`config.mk`:
```
export PLATFORM = ihp-sg13g2
export DESIGN_NAME = mem_arbiter
export DESIGN_NICKNAME = d
export VERILOG_FILES = /design/src/rtl/mem_arbiter.sv
export SDC_FILE = /design/constraint.sdc
export NUM_CORES = 1
export LEC_CHECK = 0
export ABC_AREA = 1
export BUFFER_PORTS_ARGS = -buffer_cell sg13g2_buf_2
export CORE_UTILIZATION = 40
export DETAILED_ROUTE_END_ITERATION = 10
export PLACE_DENSITY = 0.76
export SLEW_MARGIN = 10
export SYNTH_ARGS = -nofsm -noshare
export SYNTH_HDL_FRONTEND = slang
export SYNTH_SLANG_ARGS = --single-unit
```
`constraint.sdc`:
```
create_clock -name clk -period 1.4 [get_ports clk]
set_input_delay 0.28 -clock clk [delete_from_list [all_inputs] [get_ports clk]]
set_output_delay 0.28 -clock clk [all_outputs]
set_load 0.01 [all_outputs]
```
`src/rtl/mem_arbiter.sv`:
```
// Two-master memory arbiter/sequencer: CPU and secondary master share one synchronous memory.
// Define MEM_ARB_RR_EN for round-robin contention handling; otherwise the CPU has fixed priority.
module mem_arbiter #(
  parameter int unsigned MEM_LAT = 2  // legal range 1..15
) (
  input  logic        clk,
  input  logic        reset,
  input  logic        cpu_req,
  input  logic        cpu_we,
  input  logic [31:0] cpu_addr,
  input  logic [31:0] cpu_wdata,
  output logic        cpu_ready,
  output logic [31:0] cpu_rdata,
  input  logic        dev_req,
  input  logic        dev_we,
  input  logic [31:0] dev_addr,
  input  logic [31:0] dev_wdata,
  output logic        dev_ready,
  output logic [31:0] dev_rdata,
  output logic        mem_en,
  output logic        mem_we,
  output logic [31:0] mem_addr,
  output logic [31:0] mem_wdata,
  input  logic [31:0] mem_rdata,
  output logic        owner,
  output logic        busy
);

  typedef enum logic [1:0] {IDLE, ISSUE, WAIT, DONE} state_t;

  state_t      state, state_next;
  logic [3:0]  cnt, cnt_next;
  logic        cmd_we;
  logic [31:0] cmd_addr;
  logic [31:0] cmd_wdata;
  logic        grant_dev;
  logic        any_req;
  logic        last_wait;

  assign any_req   = cpu_req | dev_req;
  assign last_wait = (state == WAIT) && (cnt <= 4'd1);
  assign mem_addr  = cmd_addr;
  assign mem_wdata = cmd_wdata;

`ifdef MEM_ARB_RR_EN
  logic last_dev;

  // On contention the master that was not served last wins.
  always_comb begin
    grant_dev = dev_req && (!cpu_req || !last_dev);
  end

  always_ff @(posedge clk) begin
    if (!reset) begin
      last_dev <= 1'b1;
    end else if (state == DONE) begin
      last_dev <= owner;
    end
  end
`else
  always_comb begin
    grant_dev = dev_req && !cpu_req;
  end
`endif

  always_ff @(posedge clk) begin
    if (!reset) begin
      state <= IDLE;
      cnt   <= 4'd0;
    end else begin
      state <= state_next;
      cnt   <= cnt_next;
    end
  end

  always_comb begin
    state_next = state;
    cnt_next   = cnt;
    mem_en     = 1'b0;
    mem_we     = 1'b0;
    cpu_ready  = 1'b0;
    dev_ready  = 1'b0;
    busy       = 1'b1;
    case (state)
      IDLE: begin
        busy = 1'b0;
        if (any_req) begin
          state_next = ISSUE;
        end
      end
      ISSUE: begin
        mem_en     = 1'b1;
        mem_we     = cmd_we;
        cnt_next   = 4'(MEM_LAT);
        state_next = WAIT;
      end
      WAIT: begin
        cnt_next = cnt - 4'd1;
        // A zero count cannot occur normally; leaving on it avoids a stuck FSM.
        if (cnt <= 4'd1) begin
          state_next = DONE;
        end
      end
      DONE: begin
        cpu_ready  = !owner;
        dev_ready  = owner;
        state_next = IDLE;
      end
      default: begin
        state_next = IDLE;
      end
    endcase
  end

  // Command registers are only loaded in IDLE, isolating the memory from master inputs.
  always_ff @(posedge clk) begin
    if (!reset) begin
      cmd_we    <= 1'b0;
      cmd_addr  <= 32'd0;
      cmd_wdata <= 32'd0;
      owner     <= 1'b0;
    end else if (state == IDLE && any_req) begin
      owner     <= grant_dev;
      cmd_we    <= grant_dev ? dev_we    : cpu_we;
      cmd_addr  <= grant_dev ? dev_addr  : cpu_addr;
      cmd_wdata <= grant_dev ? dev_wdata : cpu_wdata;
    end
  end

  always_ff @(posedge clk) begin
    if (!reset) begin
      cpu_rdata <= 32'd0;
      dev_rdata <= 32'd0;
    end else if (last_wait && !cmd_we) begin
      if (owner) begin
        dev_rdata <= mem_rdata;
      end else begin
        cpu_rdata <= mem_rdata;
      end
    end
  end

endmodule
```
# After elaboration in Yosys (flattened, before gate mapping)
# Index checks and enable logic that the tools add are counted.
# classes
magnitude_cmp	1
n_reduce_logical	12
eq_ne	5
n_bitwise	2
n_mux	12
addsub	1
# op_table
operator	count
32-bit 2-to-1 mux	2
2-bit case mux with 4 select lines	1
4-bit case mux with 2 select lines	1
1-bit 2-to-1 mux	6
2-bit AND reduction	3
2-bit == test, second input constant	2
4-bit by 1-bit less-or-equal comparator with 1-bit output, second input constant	1
1-bit logical AND	4
2-bit 2-to-1 mux	2
4-bit by 1-bit subtractor with 4-bit output, second input constant	1
1-bit logical NOT	3
2-bit by 1-bit == test with 1-bit output, second input constant	1
2-bit logical NOT	1
2-bit by 1-bit inequality test with 1-bit output, second input constant	1
2-bit inequality test, second input constant	1
2-bit nonzero test	1
1-bit NOT	1
1-bit bitwise OR	1
# word_totals
inputBits	166
wordCells	41
regBits	136

# Longest topological paths before layout
# Gate-level depths: netlist (run 1).
# depth
ltp_word	4
depth_mapped	9
ltp_nobuf	6

# Worst setup path after synthesis (run 1)
# Ideal clock, no wire load.
# synth_path
path_type	register to output
start	register owner
end	output dev_ready
slack_ns	0.397
path_buffers	2
path_stages_with_launch	5
arrival_ns	0.723
path_cell_list	dfrbpq_1 > buf_2 > inv_1 > buf_1 > nor3_1
# synth_between
elab_chain_cells	1
# synth_rtl
item	line_no	source
from (decl)	25	output logic owner,
from (signal assigned)	123	owner <= grant_dev;
1-bit 2-to-1 mux	84	case (state)
to (decl)	18	output logic dev_ready,
# No other way between the ends.

# Worst setup path after layout (run 1)
# Same ends and word-level chain as after synthesis.

==> results of run 1 <==
-- synthesized netlist by cell type --
cell type,count
buf_8,6
o21ai_1,67
buf_2,11
nand2_2,2
buf_1,30
nor2_2,2
nor2_1,5
nand2b_1,65
inv_1,43
nand2_1,137
tiehi,1
nor4_1,1
a21oi_1,135
dfrbpq_1,136
nor2b_1,66
buf_4,19
inv_2,2
nor3_1,4
nand3_1,67
-- critical path, delay by kind of cell, from the launching register on --
kind	cells	cell delay, ps
flip-flops	1	260
buffers and inverters	2	250
AND/OR/NAND/NOR	1	150
-- what timing repair did --
item                                    4_1_cts  5_1_grt
endpoints found under the setup margin        1        0
hold endpoints to repair                      0        0
resized for setup                             2        0
hold buffers                                  0        0
-- per-layer routing --
layer	part of all wire [%]	vias to the layer above	wire length, µm
Metal1	-	3636	-
Metal4	1.9	2	630
Metal2	49	3031	16300
Metal3	49	158	16100
Metal5	0.0030	-	1
-- stage by stage --
| step | hold slack, ps | power [mW] | utilization [%] |
|---|---|---|---|
| 3_5_place_dp | 301 | 7.25 | 53.4 |
| 6_report | 89.0 | 12.1 | 58.5 |
| 5_1_grt | 65.3 | 12.5 | 58.5 |
| 2_1_floorplan | 278 | 6.61 | - |
| 4_1_cts | 63.8 | 12.1 | 58.5 |
| 3_3_place_gp | 297 | 7.22 | 53.4 |
-- power by group through the flow --
stage,Combinational (mW),Clock [mW],Sequential (mW)
CTS,1.38,4.91,5.85
floorplan,0.704,0,5.91
detailed placement,1.37,0,5.89
global route,1.52,5.11,5.87
global placement,1.34,0,5.88
finish,1.38,4.85,5.85
-- cell type report --
cell class	instances	area (µm²)	area share, %
Multi-Input combinational cell	551	4760	26.6
Sequential cell	136	6660	37.3
Clock buffer	49	1500	8.42
Timing Repair Buffer	407	3660	20.5
Inverter	45	250	1.40
Tie cell	136	987	5.53
Clock inverter	8	43.5	0.244
-- cells by family after synthesis --
family,synth area share (%)
simple gates,23.5
compound gates,14.8
buf+inv,7.93
flops,53.7
other cells,0.0585
-- flip-flops by register name, summed over array words and instances, names as in the netlist --
signal and cells:
dev_rdata 32, cpu_rdata 32, cmd_we 1, state 2, owner 1, mem_wdata 32
mem_addr 32, cnt 4
-- path summary, 6_finish.rpt --
| path | start | endpoint | slack, ps |
|---|---|---|---|
| hold / removal | dev_wdata[4] | mem_wdata[4]$_SDFFE_PN0P_ | 90 |
| setup / recovery | owner$_SDFFE_PN0P_ | dev_ready | 90 |
| setup reg to reg | state[0]$_SDFFE_PN0P_ | dev_rdata[10]$_SDFFE_PN0P_ | 180 |
| hold reg to reg | state[0]$_SDFFE_PN0P_ | state[0]$_SDFFE_PN0P_ | 310 |
==> flow_summary.toml, run 1 <==
[place]
place_inst = 1275
place_congestion = 0.661
place_area_um2 = 16300
dpl_worst_slack_ps = 22.3
place_hpwl_mm = 26.9
portBuffers = 299

[routing]
drc_errors = 0
drtIter0Drc = 300
wl_per_cell_um = 24.8
vias = 6827
finalWirelength_mm = 33.0
vias_per_cell = 5.13
drtPass1Iterations = 4
postRouteAntennaNets = 0

[die]
num_rows = 46
die_x_um = 211
start_util_pct = 40.6
fp.coreArea_um2 = 30500
n_tap_cell = 0
io_pins = 300
die_area_um2 = 44600
die_h_um = 211

[cts]
h-tree-depth = 5
cts.sinks = 136
clock_path_buffers = 3
clk_pin_slew_ps = 30
cts_inserted_buffers = 49
postCtsSetupRepairBufs = 0
clk_latency_ps = 370
cts_tree = "built"
clockRootBuffer = "buf_8"

[worst_setup_path]
cp-start-kind = "flip-flop"
cp_slowest_cell = "dfrbpq_1"
cp_cell_sequence = "inv_2 -> nor3_2 -> buf_2"
arrival_ps = 1030
critPathMaxStageDelay_ps = 260
reg2reg_depth = 9
critical_path_class = "reg2out"
end_kind = "primary output"
crit_fanout = 7
cp.required_ps = 1120

[logic_synthesis]
yosysTopAreaCellShare_pct = 53.7
syn_area_per_cell_um2 = 15.5
yosysWarnings = 1
synth_cells = 799
synth_top_area_cell = "dfrbpq_1"
ys_seq_elements = 136
netlist_area_um2 = 12400
synth_cell_types = 19
synth.area.top_cells = "dfrbpq_1 54%, a21oi_1 9.9%, nand2_1 8.0%"
synth-seq-area-share_pct = 53.7

[pwr]
p_int_mw = 9.74
clkPwrFrac_pct = 40.1
peakVddDrop_mv = 6.03
p_per_area_nw_per_um2 = 676
power_frac_comb_pct = 11.5
switching_share_pct = 19.4
seqPwrFrac_pct = 48.4
p_sw_mw = 2.34
p_leak_nw = 912

[sta]
clock_skew_ps = 9.46
maxSlewViolCount = 0
period_needed_ps = 1310
fin_tns_setup_ps = 0
timing.final.ws_setup_ps = 88.9
drv_fanout = 1
fmaxAchievable_ghz = 0.763
hold_viol_final = 0
rsz0062_at_grt = "false"
setup_viol = 0
fin_crit_sh_pct = 93.7
worst_slew_pin_slew_ps = 227
relSlewSlack_pct = 90.9

[global_routing]
grt_use_metal3_pct = 16.8
metal2_usage_pct = 22.7
grt_use_metal4_pct = 0.0397
grt_use_total_pct = 9.74
grt_most_used_layer = "Metal2"
grt_pass1_vias = 7211
grt_antenna_before_repair = 0
grt_overflow = 0
grt_pass1_wl_mm = 49.5
grt_max_degree = 17

[cells_and_area]
diodes = 0
layout.nets = 1492
final_common_cell = "buf_2"
num-fill-cells = 1691
finalNonFillerCells = 1332
area_growth_pct = 44.0
most-common-layout-cells = "321 x buf_2, 137 x nand2_1, 136 x dfrbpq_1, 136 x tiehi, 135 x a21oi_1"
stdcell_area_um2 = 17900
drive_gt1_share_pct = 29.3

[min_path]
holdPathStages = 3
worst_hold_path_type = "in2reg"

[outcome]
violations = "fanout limit"
outcome = "complete, but fails checks"

[run]
drv_cap = 0
No activity file was read; power rests on OpenSTA's default activity.
==> inputs of run 2 (changes only) <==
--- a/config.mk
+++ b/config.mk
@@ -16 +16,2 @@
 export SYNTH_SLANG_ARGS = --single-unit
+export TNS_END_PERCENT = 1
==> constraint.sdc (replaced) <==
create_clock -name clk -period 1.4 [get_ports clk]
set_input_delay 0.14 -clock clk [delete_from_list [all_inputs] [get_ports clk]]
set_output_delay 0.14 -clock clk [all_outputs]
set_load 0.01 [all_outputs]
==> run 2 against run 1 <==
The run still ends with fanout limit unresolved. Cell area is 12% higher. Non-clock buffer count is 135 higher. Via count rose by 17%. Clock skew fell by 4.5 ps. Sequential cell count unchanged. Cell count rose by 10%. Die area did not move. Clock power is essentially flat. Wire length up 24%. Fmax decreased by 1.9%. Sequential share of layout area shrank 4.0 points. Utilization increased by 7.1 points. Critical endpoint is now mem_addr[19]$_SDFFE_PN0P_. Largest cell class unchanged.
==> flow_summary.toml, run 2 (synthesized netlist as in run 1, its figures left out) <==
[worst_setup_path]
startpoint = "state[1]$_SDFFE_PN0P_"
crit_fanout = 8
worstReg2RegStart = "state[1]$_SDFFE_PN0P_"
arrival_ps = 1580
cp.required_ps = 1640
cp-start-kind = "flip-flop"
end_kind = "flip-flop"
critical_path_class = "reg2reg"

[routing]
route.metal3.wl_mm = 17.7
vias = 7992
drtIter0Drc = 680
wl_per_cell_um = 28.0
wl_metal2_mm = 19.9
finalWirelength_mm = 41.0
route.metal4.wl_mm = 3.35
drc_errors = 0
postRouteAntennaNets = 0
drtPass1Iterations = 4
vias_per_cell = 5.45

[cells_and_area]
layout.nets = 1627
stdcell_area_um2 = 20000
area_growth_pct = 61.5
final_common_cell = "buf_2"
drive_gt1_share_pct = 26.3
most-common-layout-cells = "311 x buf_2, 137 x nand2_1, 136 x tiehi, 134 x dfrbpq_1, 133 x a21oi_1"
diodes = 0
post-route-util_pct = 65.6

[die]
num_rows = 46
die_area_um2 = 44600
fp.coreArea_um2 = 30500
io_pins = 300
die_h_um = 211
n_tap_cell = 0
die_x_um = 211
start_util_pct = 40.6

[cts]
h-tree-depth = 5
clk_latency_ps = 370
cts_tree = "built"
clk_pin_slew_ps = 30
cts_inserted_buffers = 49
cts.sinks = 136
clockRootBuffer = "buf_8"
clock_path_buffers = 3

[sta]
hold_viol_final = 0
clock_skew_ps = 4.94
setup_viol = 0
drv_fanout = 1
worst_slew_pin_slew_ps = 213
relSlewSlack_pct = 91.5
holdWs_ps = 20.9
fin_tns_setup_ps = 0
period_needed_ps = 1340
fin_crit_sh_pct = 95.4
fmaxAchievable_ghz = 0.749
maxSlewViolCount = 0

[global_routing]
grt_pass1_vias = 8126
grt_most_used_layer = "Metal2"
grt_overflow = 0
grt_use_metal4_pct = 1.20
grt_use_metal3_pct = 18.6
grt_pass1_wl_mm = 60.2
metal2_usage_pct = 29.3
grt_max_degree = 17
grt_antenna_before_repair = 0
grt_use_total_pct = 11.9

[outcome]
outcome = "complete, but fails checks"
violations = "fanout limit"

[pwr]
p_leak_nw = 846
clkPwrFrac_pct = 39.1
finalPower_mw = 12.5
power_frac_comb_pct = 14.0
seqPwrFrac_pct = 46.9
peakVddDrop_mv = 9.48
p_per_area_nw_per_um2 = 624
p_sw_mw = 2.51
p_int_mw = 9.97
switching_share_pct = 20.1

[run]
drv_cap = 0

[min_path]
worst_hold_path_type = "in2reg"
min-delay-start = "dev_wdata[24]"

[place]
place_congestion = 0.684
place_area_um2 = 16400
portBuffers = 299
place_hpwl_mm = 27.0
run 2: cell types whose count changed in the layout (fill, tap and decap cells not counted), moves of 2 or more:
cell,delta
a21oi_1,-2
a21oi_2,+2
buf_1,+17
buf_2,-10
buf_8,+4
dfrbpq_1,-2
dfrbpq_2,+2
dlygate4sd3_1,+124
run 2: repair_timing:
action / 4_1_cts / 5_1_grt
hold endpoints to repair: 65 / 0
hold buffers: 125 / 0
gates resized for setup: 0 / 10
setup buffers: 0 / 7
endpoints found under the setup margin: 0 / 11
run 2: per-stage QoR:
step | instances | worst slack (ps)
after floorplan | 934 | 479
after global placement | 1276 | 243
after detailed placement | 1278 | 163
after CTS | 1460 | 22.5
after global routing | 1467 | -14.4
final | 1467 | 64.2
run 2: final timing paths:
kind	slack [ps]	to	cells after the start
worst max-delay path	60	mem_addr[19]$_SDFFE_PN0P_	7
worst min register to register	280	state[0]$_SDFFE_PN0P_	1
worst min-delay path	20	mem_wdata[24]$_SDFFE_PN0P_	3
worst max register to register	60	mem_addr[19]$_SDFFE_PN0P_	7
run 2: metal layers:
metal	share of wire, %	vias up
Metal5	0.13	-
Metal4	8.2	6
Metal1	-	3918
Metal2	48	3628
Metal3	43	440
run 2: layout make-up:
class,instances,area (µm²)
Clock buffer,49,1500
Clock inverter,8,43.5
Fill cell,1446,10500
Inverter,45,249
Multi-Input combinational cell,551,4770
Sequential cell,136,6670
Tie cell,136,987
Timing Repair Buffer,542,5810
run 2: power by group through the flow:
stage	combinational [mW]	sequential, mW	clock, mW
after CTS	1.64	5.84	4.90
after floorplan	0.704	5.91	0
after detailed placement	1.39	5.88	0
final	1.75	5.86	4.88
after global routing	1.88	5.88	5.12
after global placement	1.36	5.88	0
run 2: critical path: stages (launching register included):
cell,delay (ps)
dfrbpq_2,200
nor2_2,90
o21ai_1,100
inv_2,120
buf_8,120
o21ai_1,80
a21oi_1,100
dlygate4sd3_1,400
==> inputs of run 3 (changes only) <==
PLACE_DENSITY = 0.78   (was 0.76)
clock period = 1.2 ns   (was 1.4 ns; I/O delays follow)
==> run 3 against run 2 <==
The flow still finishes with violations (fanout limit). Cell count is essentially flat. Total power grew 16%. Register-to-register slack got worse by 60 ps.
==> flow_summary.toml, run 3 (synthesized netlist as in run 1, its figures left out) <==
[outcome]
outcome = "complete, but fails checks"
violations = "fanout limit"

[pwr]
peakVddDrop_mv = 12.5
p_sw_mw = 2.89
p_leak_nw = 851
clkPwrFrac_pct = 38.8
p_per_area_nw_per_um2 = 721
switching_share_pct = 19.9
seqPwrFrac_pct = 47.2
finalPower_mw = 14.5
p_int_mw = 11.6
power_frac_comb_pct = 14.0

[sta]
period_needed_ps = 1200
relSlewSlack_pct = 92.1
fin_crit_sh_pct = 99.7
timing.final.ws_setup_ps = 3.19
setup_viol = 0
hold_viol_final = 0
fin_tns_setup_ps = 0
rsz0062_at_grt = "true"
maxSlewViolCount = 0
drv_fanout = 1
holdWs_ps = 21.3
worst_slew_pin_slew_ps = 197
fmaxAchievable_ghz = 0.836
clock_skew_ps = 4.74

[cells_and_area]
layout.nets = 1628
post-route-util_pct = 65.8
stdcell_area_um2 = 20100
num-fill-cells = 1383
finalNonFillerCells = 1468
final_common_cell = "buf_2"
most-common-layout-cells = "327 x buf_2, 137 x nand2_1, 136 x dfrbpq_1, 136 x tiehi, 133 x dlygate4sd3_1"
diodes = 0
area_growth_pct = 62.2
drive_gt1_share_pct = 27.3
multi_input_area_um2 = 4800
seq_area_um2 = 6660

[die]
num_rows = 46
die_h_um = 211
io_pins = 300
die_area_um2 = 44600
start_util_pct = 40.6
n_tap_cell = 0
die_x_um = 211
fp.coreArea_um2 = 30500

[routing]
drtPass1Iterations = 5
vias = 8068
postRouteAntennaNets = 0
finalWirelength_mm = 41.4
wl_per_cell_um = 28.2
vias_per_cell = 5.50
drc_errors = 0
drtIter0Drc = 541

[place]
portBuffers = 299
place_congestion = 0.650
place_hpwl_mm = 26.6
dpl_worst_slack_ps = 91.0
place_area_um2 = 16300
place_inst = 1276

[global_routing]
grt_pass1_wl_mm = 60.1
grt_antenna_before_repair = 0
grt_max_degree = 17
grt_pass1_vias = 8322
grt_overflow = 0
grt_use_total_pct = 12.0

[worst_setup_path]
reg2reg_depth = 8
arrival_ps = 1430
critical_path_class = "reg2reg"
critical_path.top_delay_family = "buffers and inverters"
worstReg2RegStart = "state[1]$_SDFFE_PN0P_"
worst-path-stages = 8
startpoint = "state[1]$_SDFFE_PN0P_"
worstSetupEndpoint = "mem_wdata[9]$_SDFFE_PN0P_"
cp-start-kind = "flip-flop"
crit_fanout = 8
end_kind = "flip-flop"
cp_num_buf_inv = 4
reg2reg_to = "mem_wdata[9]$_SDFFE_PN0P_"
cp.required_ps = 1430
critPathMaxStageDelay_ps = 200
cp_slowest_cell = "dfrbpq_1"
regToRegSetupSlack_ps = 3
cp_cell_sequence = "nor2_2 -> o21ai_1 -> buf_1 -> inv_4 -> buf_8 -> buf_1 -> o21ai_1 -> a21oi_2"

[cts]
clockRootBuffer = "buf_8"
h-tree-depth = 5
cts_inserted_buffers = 49
clk_pin_slew_ps = 30
clk_latency_ps = 360
clock_path_buffers = 3
cts.sinks = 136
cts_tree = "built"

[min_path]
worst_hold_path_type = "in2reg"

[run]
drv_cap = 0
[run 3: cell types whose count changed in the layout (fill, tap and decap cells not counted), sizes merged]
cell         delta
dlygate4sd3     +9
buf             -7
dlygate4sd2     -1
[run 3: tightest hold or removal path, stage by stage]
cell and delay [ps]:
buf_2 70, nor3_1 100, nor4_1 60
[run 3: power groups by stage]
stage / registers (mW) / clock network, mW / logic (mW)
after floorplan: 6.90 / 0 / 0.821
after global placement: 6.86 / 0 / 1.56
after detailed placement: 6.87 / 0 / 1.59
after CTS: 6.82 / 5.70 / 1.87
after global routing: 6.87 / 5.91 / 2.18
final: 6.85 / 5.63 / 2.03
[run 3: routing by layer]
| metal | routed length, µm | vias up | GRT usage [%] |
|---|---|---|---|
| Metal1 | - | 3916 | - |
| Metal2 | 19500 | 3633 | 28.6 |
| Metal3 | 18000 | 511 | 18.7 |
| Metal4 | 3850 | 8 | 1.77 |
| Metal5 | 35 | - | 0 |
[run 3: worst min path at each step]
stage | startpoint | endpoint | slack [ps] | cells after the start
after floorplan | dev_addr[0] | mem_addr[0]$_SDFFE_PN0P_ | 230 | 2
after global routing | dev_req | state[0]$_SDFFE_PN0P_ | 6 | 3
after detailed placement | dev_addr[14] | mem_addr[14]$_SDFFE_PN0P_ | 300 | 3
final | dev_req | state[0]$_SDFFE_PN0P_ | 20 | 3
after global placement | state[0]$_SDFFE_PN0P_ | state[0]$_SDFFE_PN0P_ | 290 | 1
after CTS | dev_req | state[0]$_SDFFE_PN0P_ | 0.2 | 3
[run 3: layout make-up]
| type | count | share of cell area (%) |
|---|---|---|
| tie | 136 | 4.91 |
| multi-input combinational | 551 | 23.9 |
| clock buffer | 49 | 7.48 |
| clock inverter | 8 | 0.217 |
| sequential | 136 | 33.1 |
| timing repair buffer | 543 | 29.1 |
| inverter | 45 | 1.26 |
[run 3: what timing repair did]
| item | CTS | global route |
|---|---|---|
| setup buffers | 0 | 2 |
| setup endpoints to repair | 3 | 56 |
| pin swaps | 0 | 1 |
| hold buffers | 133 | 0 |
| gates resized for setup | 3 | 20 |
| hold endpoints to repair | 67 | 0 |
